Note: the PDK is modified. The flow below ran on ASAP7 with modified .lib files, in which the cells' delays, pin capacitances and power were randomly rescaled. The results are therefore not those of the original ASAP7. The other PDK files (.lef, .gds, wire RC) are unchanged.

File: src/rtl/i2c_reg_sequencer.sv
// Expands one register read/write request into START/TX/RX/STOP commands for i2c_master_single.
// Optional NACK retry is compiled in with `define I2C_SEQ_RETRY_EN.
module i2c_reg_sequencer #(
  parameter int RETRY_MAX = 3
) (
  input  logic       clk,
  input  logic       reset_n,
  input  logic       req_valid,
  output logic       req_ready,
  input  logic       req_rw,
  input  logic [6:0] req_dev,
  input  logic [7:0] req_reg,
  input  logic [7:0] req_wdata,
  output logic       rsp_valid,
  output logic       rsp_nack,
  output logic [7:0] rsp_rdata,
  output logic [1:0] m_command,
  output logic       m_start,
  output logic [7:0] m_data_w,
  output logic       m_r_ack,
  input  logic       m_w_ack,
  input  logic [7:0] m_data_r,
  input  logic       m_busy,
  output logic [2:0] dbg_state
);

  // Request handshake: a request transfers on a clock edge where req_valid && req_ready;
  // the request fields are sampled on that same edge and ignored otherwise.
  typedef enum logic [2:0] {
    S_IDLE, S_ISSUE, S_WAIT_HI, S_WAIT_LO, S_EVAL, S_DONE
  } state_t;

  localparam logic [1:0] CMD_START = 2'd0;
  localparam logic [1:0] CMD_STOP  = 2'd1;
  localparam logic [1:0] CMD_TX    = 2'd2;
  localparam logic [1:0] CMD_RX    = 2'd3;

  state_t     state_q;
  logic [2:0] step_q;
  logic       rw_q;
  logic [6:0] dev_q;
  logic [7:0] reg_q, wdata_q, rdata_q;
  logic       nack_q;
  logic       m_start_q, m_r_ack_q, rsp_valid_q, rsp_nack_q;
  logic [1:0] m_command_q;
  logic [7:0] m_data_w_q, rsp_rdata_q;

  logic [1:0] step_cmd;
  logic [7:0] step_data;
  logic       step_rack;
  logic [2:0] last_step;
  logic       retry_go;

  always_comb begin
    step_cmd  = CMD_STOP;
    step_data = 8'h00;
    step_rack = 1'b0;
    if (!rw_q) begin
      case (step_q)
        3'd0:    step_cmd = CMD_START;
        3'd1:    begin step_cmd = CMD_TX; step_data = {dev_q, 1'b0}; end
        3'd2:    begin step_cmd = CMD_TX; step_data = reg_q; end
        3'd3:    begin step_cmd = CMD_TX; step_data = wdata_q; end
        default: step_cmd = CMD_STOP;
      endcase
    end else begin
      case (step_q)
        3'd0:    step_cmd = CMD_START;
        3'd1:    begin step_cmd = CMD_TX; step_data = {dev_q, 1'b0}; end
        3'd2:    begin step_cmd = CMD_TX; step_data = reg_q; end
        3'd3:    step_cmd = CMD_START;
        3'd4:    begin step_cmd = CMD_TX; step_data = {dev_q, 1'b1}; end
        3'd5:    begin step_cmd = CMD_RX; step_rack = 1'b1; end
        default: step_cmd = CMD_STOP;
      endcase
    end
  end

  assign last_step = rw_q ? 3'd6 : 3'd4;

`ifdef I2C_SEQ_RETRY_EN
  localparam int RW = $clog2(RETRY_MAX + 1);
  logic [RW-1:0] retry_q;
  assign retry_go = nack_q && (retry_q < RW'(RETRY_MAX));
`else
  logic unused_retry_max;
  assign unused_retry_max = (RETRY_MAX > 0);
  assign retry_go = 1'b0;
`endif

  always_ff @(posedge clk or negedge reset_n) begin
    if (!reset_n) begin
      state_q     <= S_IDLE;
      step_q      <= 3'd0;
      rw_q        <= 1'b0;
      dev_q       <= 7'h00;
      reg_q       <= 8'h00;
      wdata_q     <= 8'h00;
      rdata_q     <= 8'h00;
      nack_q      <= 1'b0;
      m_start_q   <= 1'b0;
      m_command_q <= 2'd0;
      m_data_w_q  <= 8'h00;
      m_r_ack_q   <= 1'b0;
      rsp_valid_q <= 1'b0;
      rsp_nack_q  <= 1'b0;
      rsp_rdata_q <= 8'h00;
`ifdef I2C_SEQ_RETRY_EN
      retry_q     <= '0;
`endif
    end else begin
      m_start_q   <= 1'b0;
      rsp_valid_q <= 1'b0;
      case (state_q)
        S_IDLE: begin
          if (req_valid && req_ready) begin
            rw_q    <= req_rw;
            dev_q   <= req_dev;
            reg_q   <= req_reg;
            wdata_q <= req_wdata;
            rdata_q <= 8'h00;
            nack_q  <= 1'b0;
            step_q  <= 3'd0;
`ifdef I2C_SEQ_RETRY_EN
            retry_q <= '0;
`endif
            state_q <= S_ISSUE;
          end
        end
        S_ISSUE: begin
          m_start_q   <= 1'b1;
          m_command_q <= step_cmd;
          m_data_w_q  <= step_data;
          m_r_ack_q   <= step_rack;
          state_q     <= S_WAIT_HI;
        end
        S_WAIT_HI: if (m_busy) state_q <= S_WAIT_LO;
        S_WAIT_LO: if (!m_busy) state_q <= S_EVAL;
        S_EVAL: begin
          if (step_q == last_step) begin
            if (retry_go) begin
`ifdef I2C_SEQ_RETRY_EN
              retry_q <= retry_q + RW'(1);
`endif
              nack_q  <= 1'b0;
              step_q  <= 3'd0;
              state_q <= S_ISSUE;
            end else begin
              rsp_valid_q <= 1'b1;
              rsp_nack_q  <= nack_q;
              rsp_rdata_q <= nack_q ? 8'h00 : rdata_q;
              state_q     <= S_DONE;
            end
          end else if (step_cmd == CMD_TX && m_w_ack) begin
            // Abort straight to STOP so the bus is always released.
            nack_q  <= 1'b1;
            step_q  <= last_step;
            state_q <= S_ISSUE;
          end else begin
            if (step_cmd == CMD_RX) rdata_q <= m_data_r;
            step_q  <= step_q + 3'd1;
            state_q <= S_ISSUE;
          end
        end
        S_DONE:  state_q <= S_IDLE;
        default: state_q <= S_IDLE;
      endcase
    end
  end

  assign req_ready = (state_q == S_IDLE) && !m_busy;
  assign m_start   = m_start_q;
  assign m_command = m_command_q;
  assign m_data_w  = m_data_w_q;
  assign m_r_ack   = m_r_ack_q;
  assign rsp_valid = rsp_valid_q;
  assign rsp_nack  = rsp_nack_q;
  assign rsp_rdata = rsp_rdata_q;
  assign dbg_state = state_q;

endmodule

File: config.mk
export PLATFORM = asap7
export DESIGN_NAME = i2c_reg_sequencer
export DESIGN_NICKNAME = d
export VERILOG_FILES = /design/src/rtl/i2c_reg_sequencer.sv
export SDC_FILE = /design/constraint.sdc
export NUM_CORES = 1
export LEC_CHECK = 0
export BC_NLDM_LIB_FILES = /design/modified/asap7sc7p5t_AO_RVT_FF_nldm_211120.lib /design/modified/asap7sc7p5t_INVBUF_RVT_FF_nldm_220122.lib /design/modified/asap7sc7p5t_OA_RVT_FF_nldm_211120.lib /design/modified/asap7sc7p5t_SIMPLE_RVT_FF_nldm_211120.lib /design/modified/asap7sc7p5t_SEQ_RVT_FF_nldm_220123.lib
export BUFFER_PORTS_ARGS = -buffer_cell BUFx2_ASAP7_75t_R
export CAP_MARGIN = 20
export CORE_MARGIN = 1.5
export CORE_UTILIZATION = 55
export CORNER = BC
export CTS_CLUSTER_DIAMETER = 25
export DETAILED_ROUTE_END_ITERATION = 16
export GPL_TIMING_DRIVEN = 0
export HOLD_SLACK_MARGIN = 10.0
export PLACE_DENSITY = 0.8
export SETUP_SLACK_MARGIN = 50.0
export SKIP_LAST_GASP = 1
export SLEW_MARGIN = 20
export SYNTH_ARGS = -nofsm -noshare
export SYNTH_HDL_FRONTEND = slang
export SYNTH_SLANG_ARGS = --single-unit
File: constraint.sdc
# times in ps, capacitances in fF
create_clock -name clk -period 270 [get_ports clk]
set_clock_uncertainty 10 [all_clocks]
set_input_delay 13.5 -clock clk [delete_from_list [all_inputs] [get_ports clk]]
set_output_delay 13.5 -clock clk [all_outputs]
set_load 5 [all_outputs]
File: asap7_excerpts/config.mk
# From asap7/config.mk (excerpt)
# The design's config.mk overrides what is set with ?=.
export DONT_USE_CELLS          = *x1p*_ASAP7* *xp*_ASAP7*
export DONT_USE_CELLS          += SDF* ICG*
export PLACE_DENSITY ?= 0.60
export MIN_ROUTING_LAYER       ?= M2
export MIN_CLK_ROUTING_LAYER   ?= M4
export MAX_ROUTING_LAYER       ?= M7
File: asap7_excerpts/tech.lef
# From asap7/lef/asap7_tech_1x_201209.lef (excerpt)
LAYER M1
  TYPE ROUTING ;
  DIRECTION VERTICAL ;
  PITCH 0.036 ;
  WIDTH 0.018 ;
END M1
LAYER M2
  TYPE ROUTING ;
  DIRECTION HORIZONTAL ;
  WIDTH 0.018 ;
  PITCH 0.045 0.036 ;
END M2
LAYER M3
  TYPE ROUTING ;
  DIRECTION VERTICAL ;
  PITCH 0.036 ;
  WIDTH 0.018 ;
END M3
LAYER M4
  TYPE ROUTING ;
  DIRECTION HORIZONTAL ;
  PITCH 0.048 ;
  WIDTH 0.024 ;
END M4
LAYER M5
  TYPE ROUTING ;
  DIRECTION VERTICAL ;
  PITCH 0.048 ;
  WIDTH 0.024 ;
END M5
LAYER M6
  TYPE ROUTING ;
  DIRECTION HORIZONTAL ;
  PITCH 0.064 ;
  WIDTH 0.032 ;
END M6
LAYER M7
  TYPE ROUTING ;
  DIRECTION VERTICAL ;
  PITCH 0.064 ;
  WIDTH 0.032 ;
  TYPE ROUTING ;
  DIRECTION VERTICAL ;
END M7
# From asap7/lef/asap7sc7p5t_28_R_1x_220121a.lef (excerpt)
SITE asap7sc7p5t
  CLASS CORE ;
  SIZE 0.054 BY 0.270 ;
END asap7sc7p5t
File: asap7_excerpts/setRC.tcl
# From asap7/setRC.tcl (excerpt)
# kohm/um and fF/um, for estimates until the routed wires are extracted.
set_layer_rc -layer M2 -resistance 4.62311E-02 -capacitance 1.84542E-01
set_layer_rc -layer M3 -resistance 3.63251E-02 -capacitance 1.53955E-01
set_layer_rc -layer M4 -resistance 2.03083E-02 -capacitance 1.89434E-01
set_layer_rc -layer M5 -resistance 1.93005E-02 -capacitance 1.71593E-01
set_layer_rc -layer M6 -resistance 1.18619E-02 -capacitance 1.76146E-01
set_layer_rc -layer M7 -resistance 1.25311E-02 -capacitance 1.47030E-01
set_wire_rc -signal -resistance 3.23151E-02 -capacitance 1.73323E-01
set_wire_rc -clock -resistance 5.13971E-02 -capacitance 1.44549E-01
File: asap7_excerpts/modified/cells.lib
/* modified .lib: these are not the original PDK's values */
/* Excerpt of the modified library that the flow read. Cells: for some kinds of gate, the type with
   the most total area after synthesis of the first run. It also covers part of the worst setup path
   after synthesis of the first run. Delay tables are given for some arcs of that path, cut to the
   rows and columns near its slews and loads. Further tables are examples, with their first few
   index points only. All files have the units and conditions of the first. Everything else is left
   out. */
/* /design/modified/asap7sc7p5t_AO_RVT_FF_nldm_211120.lib (modified) */
library (asap7sc7p5t_AO_RVT_FF_nldm_211120) {
  delay_model : table_lookup;
  capacitive_load_unit (1,ff);
  leakage_power_unit : "1pW";
  time_unit : "1ps";
  voltage_unit : "1V";
  nom_voltage : 0.77;
  lu_table_template (delay_template_7x7_x1) {
    variable_1 : input_net_transition;
    variable_2 : total_output_net_capacitance;
  }
  power_lut_template (power_template_7x7_x1) {
    variable_1 : input_transition_time;
    variable_2 : total_output_net_capacitance;
  }
  cell (AO21x2_ASAP7_75t_R) {
    area : 0.10206;
    leakage_power () {
      value : 114.386;
    }
    pin (Y) {
      direction : output;
      function : "(A1 * A2) + (B)";
      max_capacitance : 92.16;
      timing () {
        related_pin : "A2";
        timing_sense : positive_unate;
        timing_type : combinational;
        cell_rise (delay_template_7x7_x1) {
          index_1 ("10, 20, 40");
          index_2 ("1.44, 2.88, 5.76");
          values ( \
            "15.9127, 18.3066, 22.5104", \
            "18.4108, 20.8302, 25.0147", \
            "22.0237, 24.4819, 28.7563" \
          );
        }
      }
      internal_power () {
        related_pin : "B";
        when : "(!A1 * !A2)";
        rise_power (power_template_7x7_x1) {
          index_1 ("5, 10, 20");
          index_2 ("1.44, 2.88");
          values ( \
            "0.190934, 0.200493", \
            "0.181261, 0.188609", \
            "0.182787, 0.185246" \
          );
        }
      }
    }
    pin (A1) {
      direction : input;
      capacitance : 0.508101;
      rise_capacitance : 0.508101;
      fall_capacitance : 0.502584;
    }
    pin (A2) {
      direction : input;
      capacitance : 0.521158;
      rise_capacitance : 0.521095;
      fall_capacitance : 0.521158;
    }
    pin (B) {
      direction : input;
      capacitance : 0.521365;
      rise_capacitance : 0.515465;
      fall_capacitance : 0.521365;
    }
  }
}
/* /design/modified/asap7sc7p5t_INVBUF_RVT_FF_nldm_220122.lib (modified) */
library (asap7sc7p5t_INVBUF_RVT_FF_nldm_211120) {
  lu_table_template (delay_template_7x7_x1) {
    variable_1 : input_net_transition;
    variable_2 : total_output_net_capacitance;
  }
  cell (BUFx12f_ASAP7_75t_R) {
    area : 0.26244;
    pin (Y) {
      direction : output;
      function : "A";
      max_capacitance : 368.64;
      timing () {
        related_pin : "A";
        timing_sense : positive_unate;
        timing_type : combinational;
        cell_rise (delay_template_7x7_x1) {
          index_1 ("5, 10, 20");
          index_2 ("5.76, 11.52, 23.04");
          values ( \
            "15.418, 17.8539, 22.0654", \
            "17.41, 19.8405, 24.0483", \
            "20.6696, 23.1281, 27.3537" \
          );
        }
      }
    }
    pin (A) {
      direction : input;
      capacitance : 2.65379;
      rise_capacitance : 2.65379;
      fall_capacitance : 2.64885;
    }
  }
  cell (BUFx6f_ASAP7_75t_R) {
    area : 0.1458;
    leakage_power () {
      value : 284.414;
    }
    pin (Y) {
      direction : output;
      function : "A";
      max_capacitance : 184.32;
    }
    pin (A) {
      direction : input;
      capacitance : 1.35982;
      rise_capacitance : 1.35982;
      fall_capacitance : 1.35621;
    }
  }
  cell (INVx1_ASAP7_75t_R) {
    area : 0.04374;
    leakage_power () {
      value : 59.3615;
    }
    pin (Y) {
      direction : output;
      function : "!A";
      max_capacitance : 46.08;
      timing () {
        related_pin : "A";
        timing_sense : negative_unate;
        timing_type : combinational;
        cell_rise (delay_template_7x7_x1) {
          index_1 ("5, 10");
          index_2 ("0.72, 1.44");
          values ( \
            "4.99362, 6.89237", \
            "6.41468, 8.50924" \
          );
        }
      }
    }
    pin (A) {
      direction : input;
      capacitance : 0.731576;
      rise_capacitance : 0.731535;
      fall_capacitance : 0.731576;
    }
  }
}
/* /design/modified/asap7sc7p5t_OA_RVT_FF_nldm_211120.lib (modified) */
library (asap7sc7p5t_OA_RVT_FF_nldm_211120) {
  lu_table_template (delay_template_7x7_x1) {
    variable_1 : input_net_transition;
    variable_2 : total_output_net_capacitance;
  }
  cell (OA222x2_ASAP7_75t_R) {
    area : 0.17496;
    leakage_power () {
      value : 212.501;
    }
    pin (Y) {
      direction : output;
      function : "(A1 * B1 * C1) + (A1 * B1 * C2) + (A1 * B2 * C1) + (A1 * B2 * C2) + (A2 * B1 * C1) + (A2 * B1 * C2) + (A2 * B2 * C1) + (A2 * B2 * C2)";
      max_capacitance : 92.16;
      timing () {
        related_pin : "A1";
        timing_sense : positive_unate;
        timing_type : combinational;
        cell_rise (delay_template_7x7_x1) {
          index_1 ("5, 10, 20");
          index_2 ("1.44, 2.88, 5.76");
          values ( \
            "27.421, 30.9141, 36.644", \
            "28.8299, 32.3131, 38.0473", \
            "31.8286, 35.3259, 41.0343" \
          );
        }
      }
    }
    pin (A1) {
      direction : input;
      capacitance : 0.639791;
      rise_capacitance : 0.6396;
      fall_capacitance : 0.639791;
    }
    pin (A2) {
      direction : input;
      capacitance : 0.597174;
      rise_capacitance : 0.589453;
      fall_capacitance : 0.597174;
    }
    pin (B1) {
      direction : input;
      capacitance : 0.595965;
      rise_capacitance : 0.595965;
      fall_capacitance : 0.58924;
    }
    pin (B2) {
      direction : input;
      capacitance : 0.551328;
      rise_capacitance : 0.550002;
      fall_capacitance : 0.551328;
    }
    pin (C1) {
      direction : input;
      capacitance : 0.599405;
      rise_capacitance : 0.599405;
      fall_capacitance : 0.592376;
    }
    pin (C2) {
      direction : input;
      capacitance : 0.566684;
      rise_capacitance : 0.565683;
      fall_capacitance : 0.566684;
    }
  }
}
/* /design/modified/asap7sc7p5t_SIMPLE_RVT_FF_nldm_211120.lib (modified) */
library (asap7sc7p5t_SIMPLE_RVT_FF_nldm_250407) {
  lu_table_template (delay_template_7x7) {
    variable_1 : input_net_transition;
    variable_2 : total_output_net_capacitance;
  }
  power_lut_template (power_template_7x7) {
    variable_1 : input_transition_time;
    variable_2 : total_output_net_capacitance;
  }
  cell (AND2x2_ASAP7_75t_R) {
    area : 0.08748;
    cell_leakage_power : 165.415;
    leakage_power () {
      value : 165.415;
    }
    pin (Y) {
      direction : output;
      function : "(A * B)";
      max_capacitance : 92.16;
    }
    pin (A) {
      direction : input;
      capacitance : 0.401524;
      rise_capacitance : 0.401524;
      fall_capacitance : 0.393508;
    }
    pin (B) {
      direction : input;
      capacitance : 0.409678;
      rise_capacitance : 0.409059;
      fall_capacitance : 0.409678;
    }
  }
  cell (AND4x1_ASAP7_75t_R) {
    area : 0.10206;
    pin (Y) {
      direction : output;
      function : "(A * B * C * D)";
      max_capacitance : 46.08;
      timing () {
        related_pin : "D";
        timing_sense : positive_unate;
        timing_type : combinational;
        cell_rise (delay_template_7x7) {
          index_1 ("10, 20, 40");
          index_2 ("0.72, 1.44, 2.88");
          values ( \
            "29.0003, 32.7788, 39.114", \
            "30.3628, 34.1408, 40.4711", \
            "32.2441, 36.1157, 42.5502" \
          );
        }
      }
    }
    pin (A) {
      direction : input;
      capacitance : 0.466889;
      rise_capacitance : 0.466035;
      fall_capacitance : 0.466889;
    }
    pin (B) {
      direction : input;
      capacitance : 0.43584;
      rise_capacitance : 0.43584;
      fall_capacitance : 0.428354;
    }
    pin (C) {
      direction : input;
      capacitance : 0.434599;
      rise_capacitance : 0.434599;
      fall_capacitance : 0.426449;
    }
    pin (D) {
      direction : input;
      capacitance : 0.44734;
      rise_capacitance : 0.44734;
      fall_capacitance : 0.438672;
    }
  }
  cell (NAND2x1_ASAP7_75t_R) {
    area : 0.08748;
    cell_leakage_power : 140.204;
    leakage_power () {
      value : 140.204;
    }
    pin (Y) {
      direction : output;
      function : "(!A) + (!B)";
      max_capacitance : 46.08;
      timing () {
        related_pin : "A";
        timing_sense : negative_unate;
        timing_type : combinational;
        cell_rise (delay_template_7x7) {
          index_1 ("5, 10, 20");
          index_2 ("0.72, 1.44");
          values ( \
            "7.057, 8.87905", \
            "8.54852, 10.3815", \
            "11.1878, 13.3687" \
          );
        }
      }
    }
    pin (A) {
      direction : input;
      capacitance : 1.01424;
      rise_capacitance : 1.01424;
      fall_capacitance : 0.982591;
    }
    pin (B) {
      direction : input;
      capacitance : 1.01572;
      rise_capacitance : 1.0142;
      fall_capacitance : 1.01572;
    }
  }
  cell (NOR2x1_ASAP7_75t_R) {
    area : 0.08748;
    cell_leakage_power : 45.4142;
    leakage_power () {
      value : 45.4142;
    }
    pin (Y) {
      direction : output;
      function : "(!A * !B)";
      max_capacitance : 46.08;
      timing () {
        related_pin : "A";
        timing_sense : negative_unate;
        timing_type : combinational;
        cell_rise (delay_template_7x7) {
          index_1 ("5, 10, 20");
          index_2 ("0.72, 1.44, 2.88");
          values ( \
            "9.95342, 12.7246, 18.1447", \
            "11.7413, 14.6009, 20.0481", \
            "14.0446, 17.4541, 23.5068" \
          );
        }
      }
      internal_power () {
        related_pin : "B";
        rise_power (power_template_7x7) {
          index_1 ("5, 10, 20");
          index_2 ("0.72, 1.44");
          values ( \
            "0.524499, 0.536621", \
            "0.511023, 0.521075", \
            "0.508641, 0.513742" \
          );
        }
      }
    }
    pin (A) {
      direction : input;
      capacitance : 0.926024;
      rise_capacitance : 0.894838;
      fall_capacitance : 0.926024;
    }
    pin (B) {
      direction : input;
      capacitance : 0.938561;
      rise_capacitance : 0.938561;
      fall_capacitance : 0.936895;
    }
  }
  cell (OR3x1_ASAP7_75t_R) {
    area : 0.08748;
    cell_leakage_power : 129.596;
    leakage_power () {
      value : 129.596;
    }
    pin (Y) {
      direction : output;
      function : "(A) + (B) + (C)";
      max_capacitance : 46.08;
      timing () {
        related_pin : "A";
        timing_sense : positive_unate;
        timing_type : combinational;
        cell_rise (delay_template_7x7) {
          index_1 ("5, 10, 20");
          index_2 ("0.72, 1.44, 2.88");
          values ( \
            "9.88567, 11.9454, 15.8061", \
            "11.2783, 13.3406, 17.2088", \
            "13.1805, 15.2725, 19.1936" \
          );
        }
      }
    }
    pin (A) {
      direction : input;
      capacitance : 0.634084;
      rise_capacitance : 0.634084;
      fall_capacitance : 0.632893;
    }
    pin (B) {
      direction : input;
      capacitance : 0.594791;
      rise_capacitance : 0.583416;
      fall_capacitance : 0.594791;
    }
    pin (C) {
      direction : input;
      capacitance : 0.62688;
      rise_capacitance : 0.614168;
      fall_capacitance : 0.62688;
    }
  }
  cell (TIEHIx1_ASAP7_75t_R) {
    area : 0.04374;
    cell_leakage_power : 1.13295;
    leakage_power () {
      value : 1.13295;
    }
    pin (H) {
      direction : output;
      function : "1";
    }
  }
  cell (XOR2x1_ASAP7_75t_R) {
    area : 0.17496;
    cell_leakage_power : 188.359;
    leakage_power () {
      value : 188.359;
    }
    pin (Y) {
      direction : output;
      function : "(A * !B) + (!A * B)";
      max_capacitance : 46.08;
      timing () {
        related_pin : "A";
        timing_sense : non_unate;
        timing_type : combinational;
        cell_rise (delay_template_7x7) {
          index_1 ("5, 10");
          index_2 ("0.72, 1.44");
          values ( \
            "6.95905, 8.64805", \
            "7.92837, 9.62507" \
          );
        }
      }
    }
    pin (A) {
      direction : input;
      capacitance : 1.76847;
      rise_capacitance : 1.76847;
      fall_capacitance : 1.75521;
    }
    pin (B) {
      direction : input;
      capacitance : 1.7648;
      rise_capacitance : 1.7648;
      fall_capacitance : 1.70094;
    }
  }
}
/* /design/modified/asap7sc7p5t_SEQ_RVT_FF_nldm_220123.lib (modified) */
library (asap7sc7p5t_SEQ_RVT_FF_nldm_220123) {
  lu_table_template (delay_template_7x7) {
    variable_1 : input_net_transition;
    variable_2 : total_output_net_capacitance;
  }
  power_lut_template (passive_power_template_7x1) {
    variable_1 : input_transition_time;
  }
  cell (DFFASRHQNx1_ASAP7_75t_R) {
    area : 0.37908;
    leakage_power () {
      value : 282.193;
    }
    pin (QN) {
      direction : output;
      function : "IQN";
      max_capacitance : 46.08;
      timing () {
        related_pin : "CLK";
        timing_sense : non_unate;
        timing_type : rising_edge;
        cell_rise (delay_template_7x7) {
          index_1 ("5, 10");
          index_2 ("1.44, 2.88, 5.76, 11.52");
          values ( \
            "59.0947, 67.6059, 81.7358, 105.772", \
            "61.3215, 69.8368, 83.9637, 108.054" \
          );
        }
      }
    }
    pin (CLK) {
      direction : input;
      capacitance : 0.437742;
      rise_capacitance : 0.437742;
      fall_capacitance : 0.437573;
      internal_power () {
        when : "(!D * !RESETN * !SETN * !QN)";
        rise_power (passive_power_template_7x1) {
          index_1 ("5, 10, 20");
          values ( \
            "0.277635, 0.273618, 0.269727" \
          );
        }
      }
    }
    pin (D) {
      direction : input;
      capacitance : 0.542383;
      rise_capacitance : 0.542383;
      fall_capacitance : 0.539845;
    }
    pin (RESETN) {
      direction : input;
      capacitance : 0.698531;
      rise_capacitance : 0.698531;
      fall_capacitance : 0.696264;
    }
    pin (SETN) {
      direction : input;
      capacitance : 1.01308;
      rise_capacitance : 1.01104;
      fall_capacitance : 1.01308;
    }
    ff (IQN,IQNN) {
      clear : "!SETN";
      clocked_on : "CLK";
      next_state : "!D";
      preset : "!RESETN";
    }
  }
}
# results with the modified .lib
Yosys cells after proc, flatten, opt, wreduce, memory -nomap -nowiden
Cells that the tools add are included.
Widths: inputs -> output; s select.

word-level totals
  register bits after elaboration = 61
  input bits = 37
  output and inout bits = 26
  logic and storage cells = 82

operators by class
  add/sub/neg operators = 1
  eq/ne operators = 19
  muxes and demuxes = 31
  reduce and logical (&&, ||, !) cells = 16

operators with widths
  operator             count
  $mux 8               6
  $pmux 8 s3           2
  $mux 3               7
  $pmux 8 s2           1
  $pmux 3 s5           1
  $ne 2x2->1 const B   7
  $eq 3x2->1 const B   4
  $eq 3x3->1 const B   3
  $mux 1               8
  $eq 3x1->1 const B   2
  $logic_not 3->1      2
  $pmux 2 s3           1
  $pmux 3 s2           1
  $reduce_and 3->1     2
  $reduce_or 3->1      2
  $reduce_and 5->1     1
  $eq 2x2->1 const B   2
  $mux 2               2
  $pmux 2 s2           1
  $reduce_and 2->1     2
  $reduce_and 4->1     1
  $add 3x1->3 const B  1
  $eq 3x3->1           1
  $logic_and 1x1->1    3
  4 further kinds      4

Longest topological paths before layout
Gate-level depths: netlist of the first run.

  depth after elaboration = 9
  mapped depth = 7
  gate-level depth less buffers = 5

Least setup slack after synthesis of the first run
OpenSTA, ideal clock, no wires.

  kind = register -> register
  start point = register state_q[0], in the netlist dbg_state[0]
  end point = register dev_q[4]
  library setup time = 21.3 ps
  arrival = 208.9 ps
  required time = 238.7 ps
  path slack = 29.8 ps
  cell stages (with the launch flop) = 7
  path buffers = 3
  clock period less this slack = 240.2 ps
  cell sequence = DFFASRHQNx1 AND2x4 AND4x1 BUFx6f BUFx12f BUFx6f AO21x2

on the way
  longest elaborated chain between the ends = 4

ends and longest elaborated chain
  what                                 line      source
  start: declaration                   38        state_t state_q;
  start signal: assignment             93        state_q <= S_IDLE;
  start signal: assignment             127       state_q <= S_ISSUE;
  start signal: assignment             135       state_q <= S_WAIT_HI;
  $logic_not 3->1 *                    114, 171
  $logic_and 1x1->1                    171       assign req_ready = (state_q == S_IDLE) && !m_busy;
  $logic_and 1x1->1                    116       if (req_valid && req_ready) begin
  $reduce_and 2->1 (no source line) *  n/a
  end signal: assignment               118       dev_q <= req_dev;
  end: declaration                     41        logic [6:0] dev_q;

Mark *: on every way between the ends. The rest lies on a longest branch, timed or not.
A chain may end at the register's enable or synchronous reset.

Worst setup path in the final report of the first run
  start point = register state_q[0], in the netlist dbg_state[0]
  end point = register rdata_q[5]

on the way
  longest elaborated chain between the ends = 5
  elaborated cells between the ends (all ways) = 11
  classes of those cells = eq/ne (5); mux (1); reduce/logical (5)

ends and longest elaborated chain
  what                               line      source
  $logic_not 3->1                    114, 171
  $logic_and 1x1->1                  171
  $logic_and 1x1->1                  116
  $ne 2x2->1 (no source line)        n/a
  $reduce_and 5->1 (no source line)  n/a
  end signal: assignment             160       if (step_cmd == CMD_RX) rdata_q <= m_data_r;
  end: declaration                   42        logic [7:0] reg_q, wdata_q, rdata_q;

Parallel ways exist; a longest one is shown, timed or not.

Cells and area after synthesis of the first run, for the excerpt's cell types
cells by type
  library cell                   count  area (um^2)
  DFFASRHQNx1                    61     23.124
  NOR2x1                         24     2.100
  AO21x2                         20     2.041
  INVx1                          40     1.750
  OA222x2                        8      1.400
  AND2x2                         14     1.225
  BUFx6f                         8      1.166
  NAND2x1                        8      0.700
  OR3x1                          5      0.437
  BUFx12f                        1      0.262
  XOR2x1                         1      0.175
  AND4x1                         1      0.102
  TIEHIx1                        1      0.044
  types not in the excerpt (20)  89     9.083
  all cells                      281    43.609

Slew, load and delay along the worst setup path after synthesis of the first run
OpenSTA, ideal clock, no wires.

start of the path
  kind = register -> register
  clock arrival at the launching flip-flop = 0.0 ps

arcs
  library cell  timing arc  transitions  slew at the input (ps)  fanout  load capacitance (fF)  cell delay (ps)
  DFFASRHQNx1   CLK->QN     rise->rise   0.0                     6       4.35                   72.6
  AND2x4        A->Y        rise->rise   52.3                    5       3.04                   26.7
  AND4x1        D->Y        rise->rise   12.5                    1       1.36                   32.7
  BUFx6f        A->Y        rise->rise   19.6                    4       6.39                   22.6
  BUFx12f       A->Y        rise->rise   13.2                    10      8.76                   19.7
  BUFx6f        A->Y        rise->rise   11.7                    10      6.00                   19.6
  AO21x2        A2->Y       rise->rise   12.4                    1       0.54                   15.0

end of the path
  arrival = 208.9 ps
  required time = 238.7 ps
  path slack = 29.8 ps

# results with the modified .lib
==> results of run 1 <==
[cell families after synthesis]
logic type      Yosys count  share of synthesized area [%]
xor+xnor                  1                          0.401
other cells               1                          0.100
simple gates             63                           13.4
flops                    61                           53.0
compound gates           87                           22.3
buf+inv                  68                           10.8
[per-stage QoR]
stage / total power [mW] / hold WS (ps) / std cells
4_1_cts: 1.54 / -16.4 / 610
5_1_grt: 1.71 / 10.0 / 641
2_1_floorplan: 1.05 / -21.2 / 341
3_5_place_dp: 1.19 / 16.9 / 467
3_3_place_gp: 1.19 / 16.9 / 467
6_report: 1.68 / 12.3 / 641
[what timing repair did]
item                                   in CTS  in global routing
cloned                                      8                  0
endpoints found under the hold margin     100                 20
hold buffers                              103                 30
gates resized for setup                    43                 27
setup buffers                              16                  1
setup endpoints to repair                  57                 63
pin swaps                                  11                 14
[per-layer routing]
metal | up-vias | GRT usage [%] | wire length, microns
M4 | 109 | 2.71 | 213
M3 | 544 | 22.7 | 761
M1 | 1458 | - | -
M2 | 2271 | 21.9 | 413
M5 | 0 | 3.97 | 101
M7 | - | 0 | 0
M6 | 0 | 0 | 0
[path summary, 6_finish.rpt]
kind | depth (start not counted) | from | slack, ps | to
max | 7 | dbg_state[0] | 19 | rdata_q[5]
min in group asynchronous | 4 | reset_n | 15 | m_data_w[6]
max reg2reg | 7 | dbg_state[0] | 19 | rdata_q[5]
min reg2reg | 2 | m_r_ack | 52 | m_r_ack
min | 6 | req_dev[5] | 12 | dev_q[5]
max in group asynchronous | 4 | reset_n | 178 | rdata_q[2]
[cells in the mapped netlist, types with 5 or more instances]
library cell   n
AND2x2        14
AO21x1        20
AO21x2        20
AO32x1        11
AOI21x1        8
BUFx3         13
BUFx6f         8
DFFASRHQNx1   61
INVx1         40
NAND2x1        8
NOR2x1        24
OA21x2        10
OA222x2        8
OR3x1          5
[worst max-delay path, stage by stage, from the launching register on]
cell and delay (ps):
DFFASRHQNx1 72, AND2x4 30, AND4x1 20, BUFx6f 22, BUFx12f 21, AOI21x1 20
AO32x1 22, BUFx3 17
[power breakdown]
part	switching [mW]	internal [mW]
combinational	0.464	0.478
clock	0.126	0.0946
sequential	0.104	0.410
total	0.695	0.983
[state kept, by name (all words and copies together), names as in the netlist, 2 cells and up]
register / flops
dbg_state: 3
dev_q: 7
m_command: 2
m_data_w: 8
rdata_q: 8
reg_q: 8
rsp_rdata: 8
step_q: 3
wdata_q: 8
[cell type report]
cell class,instances,area [sq um]
well taps,64,1.87
tie cells,61,2.67
repair buffers,220,17.8
fillers,214,7.35
clock inverters,2,0.117
plain buffers,26,3.60
inverters,42,1.94
multi-input cells,151,16.8
clock buffers,14,1.24
flip-flops and latches,61,23.1
[cells in the final DEF, fill, tap and decap left out, types with 2 or more instances in the layout]
cell           n
AND2x4         4
AO21x1        20
INVx1         38
AND3x1         3
TIEHIx1       61
NAND2x1        5
BUFx2        203
OA222x2        8
AND2x2        12
AOI21x1        8
OA21x2        10
OAI22x1        2
NOR2x1        11
OA211x2        4
BUFx6f        19
OR3x1          5
NOR2x2        13
AO21x2        20
BUFx3         26
INVx2          4
NAND2x2        3
AO32x1        11
DFFASRHQNx1   61
BUFx12f       10
==> summary.txt, run 1 <==
Logic synthesis
  – Post-synthesis cell count: 281
  – Synth cell types: 33
  – YS warnings: 1
  – Mapped cell area: 43.6 sq um
  – Synth area leaders: DFFASRHQNx1 (53%), NOR2x1 (4.8%), AO21x2 (4.7%), AO21x1 (4.0%), INVx1 (4.0%)
  – #FFs+latches synth: 61
  – Primary FF master, synth: DFFASRHQNx1
  – Mean Syn Cell Area: 0.155 sq um
  – Synth top area share: 53.0%
  – Leading area contributor after synthesis: DFFASRHQNx1
  – Sequential cell area fraction in the yosys report: 53.0%
  – Ys async rst share: 100%

Layout
  – Antenna cells: 0
  – Synthesis-to-layout area growth: 58.6%
  – Fin nets: 609
  – Fin util: 90.4%
  – Share of layout cells above drive strength 1: 60.1%
  – Post-route cell area: 69.2 sq um

Routing
  – Via density: 6.84
  – DR WL/cell: 2.32 microns
  – WL final: 1.49 mm
  – DRT iter0 DRCs: 126
  – DRC violations left: 0
  – First-pass detailed-route iteration total: 4
  – Antenna Violating Nets Remaining: 0
  – Routed via count: 4,382

Die
  – FP Rows: 32
  – I/O pin total: 63
  – Core box area: 76.5 sq um
  – Vert. Die Dim: 11.9 microns
  – Die Wd: 11.9 microns
  – Initial Util: 57.0%
  – Die area: 142 sq um

Clocking
  – CTS tree: done
  – Clock Sinks: 61
  – Worst-case clock buffer depth: 2
  – Skew-Pair Late Insertion Delay: 64 ps
  – Number of buffers created by CTS: 9
  – Clock Pin Slew Worst Setup and Hold Paths: 34 ps
  – H-Tree Depth: 3
  – Clock root cell: BUFx2

GRT
  – Total grt overflow: 0
  – Pin count of the biggest net entering global routing: 62
  – Global-route wire length before repair: 1.85 mm
  – GRT Total Usage: 10.6%
  – Vias in the first global route: 3,716

Placement
  – Cell area after placement: 52.6 sq um
  – HPWL Detailed: 602 microns
  – I/O Buffers: 62
  – Routability Congestion: 0.516
  – Pre-CTS setup slack: 17.2 ps

Worst setup path
  – CP Max Fanout: 8
  – CP Capture Type: flip-flop
  – Critical Path AT: 286 ps
  – Critical Path RT: 305 ps
  – Crit start category: flip-flop
  – Path type of the worst setup path: flip-flop to flip-flop

Job
  – Maxcap violations: 0

Timing
  – Max Fclk: 3980 MHz
  – Final hold violations: 0
  – Max-slew headroom: 27.8%
  – Fin crit share: 93.1%
  – Min Tclk post-route: 251 ps
  – Final worst setup slack: 18.5 ps
  – RSZ-0062 raised after global routing: true
  – Max-slew violations: 0
  – Setup TNS: 0 ps
  – # setup viols final: 0
  – Slew @ Worst Pin: 231 ps

Pwr
  – PwrDens: 24,300 nW/um^2
  – Leakage: 50.3 nW
  – Worst VDD drop: 5620 uV

Worst hold path
  – Hold/Removal Path Class: primary input to flip-flop

Run status
  – Status: finished clean
(Power assumes the default switching activity.)
==> inputs of run 2 (changes only) <==
- ABC_AREA: default -> 1
# results with the modified .lib
==> summary.txt, run 2 <==
Run status
  – Status: finished clean

Clocking
  – H-Tree Depth: 3 (unchanged)
  – Worst-case clock buffer depth: 2 (unchanged)
  – Clock Pin Slew Worst Setup and Hold Paths: 30 ps (-4 ps)
  – Clock Sinks: 61 (unchanged)
  – Clock root cell: BUFx2
  – Skew-Pair Late Insertion Delay: 60 ps (-4 ps)
  – Number of buffers created by CTS: 9 (unchanged)
  – CTS tree: done

Die
  – FP Rows: 33 (+3.1%)
  – I/O pin total: 63 (unchanged)
  – Initial Util: 57.5% (+0.46 points)
  – Die area: 151 sq um (+6.2%)
  – Core box area: 82.3 sq um (+7.5%)
  – Die Wd: 12.3 microns (+3.1%)
  – Vert. Die Dim: 12.3 microns (+3.1%)

Logic synthesis
  – Leading area contributor after synthesis: DFFASRHQNx1
  – Synth top cells by count: DFFASRHQNx1 (61), INVx1 (58), NOR2x1 (36)
  – Synth top area share: 48.9% (-4.1 points)
  – #FFs+latches synth: 61 (unchanged)
  – Sequential cell area fraction in the yosys report: 48.9% (-4.1 points)
  – Synth area leaders: DFFASRHQNx1 (49%), NOR2x1 (6.7%), AO21x1 (5.9%), INVx1 (5.4%), AOI21x1 (5.2%)
  – YS warnings: 1 (unchanged)
  – Synth cell types: 32 (-3.0%)
  – Adder-cell area share of the yosys netlist: 0% (unchanged)
  – Post-synthesis cell count: 322 (+15%)
  – Compound-Gate Fraction of Synth Area: 20.4% (-1.8 points)
  – Mapped cell area: 47.3 sq um (+8.4%)
  – Primary FF master, synth: DFFASRHQNx1
  – Post-synthesis xor/xnor area fraction: 0.679% (+0.28 points)
  – Simple-Gate Fraction of Synth Area: 19.3% (+6.0 points)
  – Mean Syn Cell Area: 0.147 sq um (-5.4%)
  – Ys async rst share: 100% (unchanged)
  – Largest family of logic cells by synthesized area: compound AO/OA/AOI/OAI gates
  – Most common cell in the netlist: DFFASRHQNx1

Layout
  – Commonest non-fill, non-tap cell in the layout: BUFx2
  – Register area: 23.1 sq um (unchanged)
  – Layout fillers: 291 (+36%)
  – Finished Layout Cells: 699 (+9.0%)
  – Fin nets: 667 (+9.5%)
  – Most frequent cells in the layout: BUFx2 (208), DFFASRHQNx1 (61), TIEHIx1 (61), INVx1 (56)
  – Share of layout cells above drive strength 1: 47.9% (-12 points)
  – Synthesis-to-layout area growth: 53.4%
  – Multi-input gate area: 19.6 sq um (+17%)
  – Antenna cells: 0 (unchanged)

Worst setup path
  – R2R depth: 7 (unchanged)
  – CP Max Fanout: 10 (+2)
  – Critical Path AT: 266 ps (-21 ps)
  – R2R Path End: rsp_rdata[6]
  – Crit start category: flip-flop
  – Critical Path RT: 300 ps (-5 ps)
  – Reg2reg setup slack: 34 ps (+15 ps)
  – Crit path cell chain: BUFx6f -> INVx4 -> AOI21x1 -> NAND3x1 -> INVx3 -> BUFx12f -> OAI22x1
  – Worst Setup EP: rsp_rdata[6]
  – Crit-path slowest cell: DFFASRHQNx1
  – Critical Path Start: step_q[0]
  – Reg2reg start: step_q[0]
  – Path type of the worst setup path: flip-flop to flip-flop
  – CP Capture Type: flip-flop
  – CP max stage delay: 71 ps (about the same)

Pwr
  – Sw Share: 43.9% (+2.4 points)
  – Leakage: 50.7 nW (+0.85%)
  – Worst VDD drop: 7380 uV (+31%)
  – Sequential Power Share: 28.0% (-2.7 points)
  – PwrDens: 23,500 nW/um^2 (-3.4%)
  – Switching power of the nets: 0.746 mW (+7.3%)
  – Combinational share of power: 60.0% (+3.8 points)
  – Clock share of power: 12.0% (-1.2 points)
  – Internal power: 0.955 mW (-2.9%)

Routing
  – DRC violations left: 0 (unchanged)
  – DR WL/cell: 1.76 microns (-24%)
  – WL final: 1.23 mm (-17%)
  – First-pass detailed-route iteration total: 3 (-1)
  – Via density: 5.92 (-13%)
  – Antenna Violating Nets Remaining: 0 (unchanged)
  – DRT iter0 DRCs: 96 (-24%)
  – Routed via count: 4,140 (-5.5%)

Timing
  – # setup viols final: 0 (unchanged)
  – RSZ-0062 raised after global routing: true
  – Max-slew violations: 0 (unchanged)
  – Fin crit share: 87.4% (-5.7 points)
  – Final hold violations: 0 (unchanged)
  – Max Fclk: 4240 MHz (+6.5%)
  – Setup TNS: 0 ps (unchanged)
  – Min Tclk post-route: 236 ps (-15.4 ps)
  – Slew @ Worst Pin: 228 ps (-2.55 ps)
  – Max-slew headroom: 28.6% (+0.80 points)

Placement
  – Routability Congestion: 0.510 (-1.2%)
  – HPWL Detailed: 657 microns (+9.1%)
  – Cells after DPL: 510 (+9.2%)
  – I/O Buffers: 62 (unchanged)

GRT
  – Pin count of the biggest net entering global routing: 62 (unchanged)
  – Total grt overflow: 0 (unchanged)
  – Vias in the first global route: 3,714 (-0.054%)
  – Global-route wire length before repair: 1.75 mm (-5.7%)
  – GRT Total Usage: 8.95% (-1.6 points)

Worst hold path
  – Hold/Removal Path Class: primary input to flip-flop

Job
  – Maxcap violations: 0 (unchanged)
-- run 2: cell count changes in the layout (fill, tap and decap cells not counted), moves of 12 or more --
cell,change
AO21x2,-20
AOI21x1,+13
AO21x1,+12
NOR2x1,+21
INVx1,+18
NAND2x1,+18
-- run 2: cell families (layout without fill, tap and decap cells) --
logic type,Yosys count,count (layout)
compound gates,87,87
xor+xnor,2,2
buf+inv,80,330
flops,61,61
other cells,1,61
simple gates,91,92
-- run 2: layout make-up --
class / count / share of cell area, %
sequential: 61 / 31.9
timing repair buffer: 236 / 25.5
clock inverter: 2 / 0.201
multi-input combinational: 181 / 27.0
clock buffer: 12 / 1.51
buffer: 13 / 3.24
tap: 66 / 2.65
tie: 61 / 3.68
inverter: 67 / 4.38
-- run 2: what timing repair did --
item / 4_1_cts / 5_1_grt
endpoints found under the setup margin: 61 / 61
resized for setup: 7 / 26
pin swaps: 13 / 8
hold buffers: 110 / 31
hold endpoints to repair: 100 / 20
gates cloned: 2 / 3
setup buffers: 21 / 8
-- run 2: how the worst min path moves through the flow --
stage / from / to / cells after the start
after floorplan: reset_n / dbg_state[0] / 0
after global placement: req_wdata[4] / wdata_q[4] / 2
after detailed placement: req_dev[0] / dev_q[0] / 2
after CTS: req_wdata[6] / wdata_q[6] / 4
after global routing: req_wdata[6] / wdata_q[6] / 6
final: req_wdata[5] / wdata_q[5] / 6
-- run 2: routing by layer --
layer	up-vias	routed length (microns)	GRT usage, %	part of all wire, %
M1	1573	-	-	-
M2	2195	398	19.5	32
M3	326	637	18.6	52
M4	46	140	2.57	11
M5	0	54	2.86	4.4
M6	0	0	0	0
M7	-	0	0	0
-- run 2: worst max-delay path, delay by kind of cell (launching register included) --
kind,cells,cell delay [ps]
buffers and inverters,4,79
flip-flops,1,71
AO/OA/AOI/OAI,2,26
AND/OR/NAND/NOR,1,23
-- run 2: through the flow --
step / hold slack (ps) / setup WS (ps) / cell area [sq um] / utilization (%) / power [mW]
after floorplan: -21.2 / 38.0 / 50.1 / - / 1.14
after global placement: 16.4 / 21.8 / 56.6 / 68.8 / 1.26
after detailed placement: 16.6 / 20.1 / 56.6 / 68.8 / 1.27
after CTS: -18.8 / 40.7 / 68.3 / 83.0 / 1.58
after global routing: 9.64 / 28.2 / 72.5 / 88.1 / 1.76
final: 12.9 / 34.0 / 72.5 / 88.1 / 1.70
-- run 2: power groups by stage --
stage	logic (mW)	clock network (mW)	registers (mW)
after floorplan	0.650	0	0.486
after global placement	0.761	0	0.497
after detailed placement	0.769	0	0.498
after CTS	0.910	0.202	0.473
after global routing	1.06	0.214	0.483
final	1.02	0.204	0.477
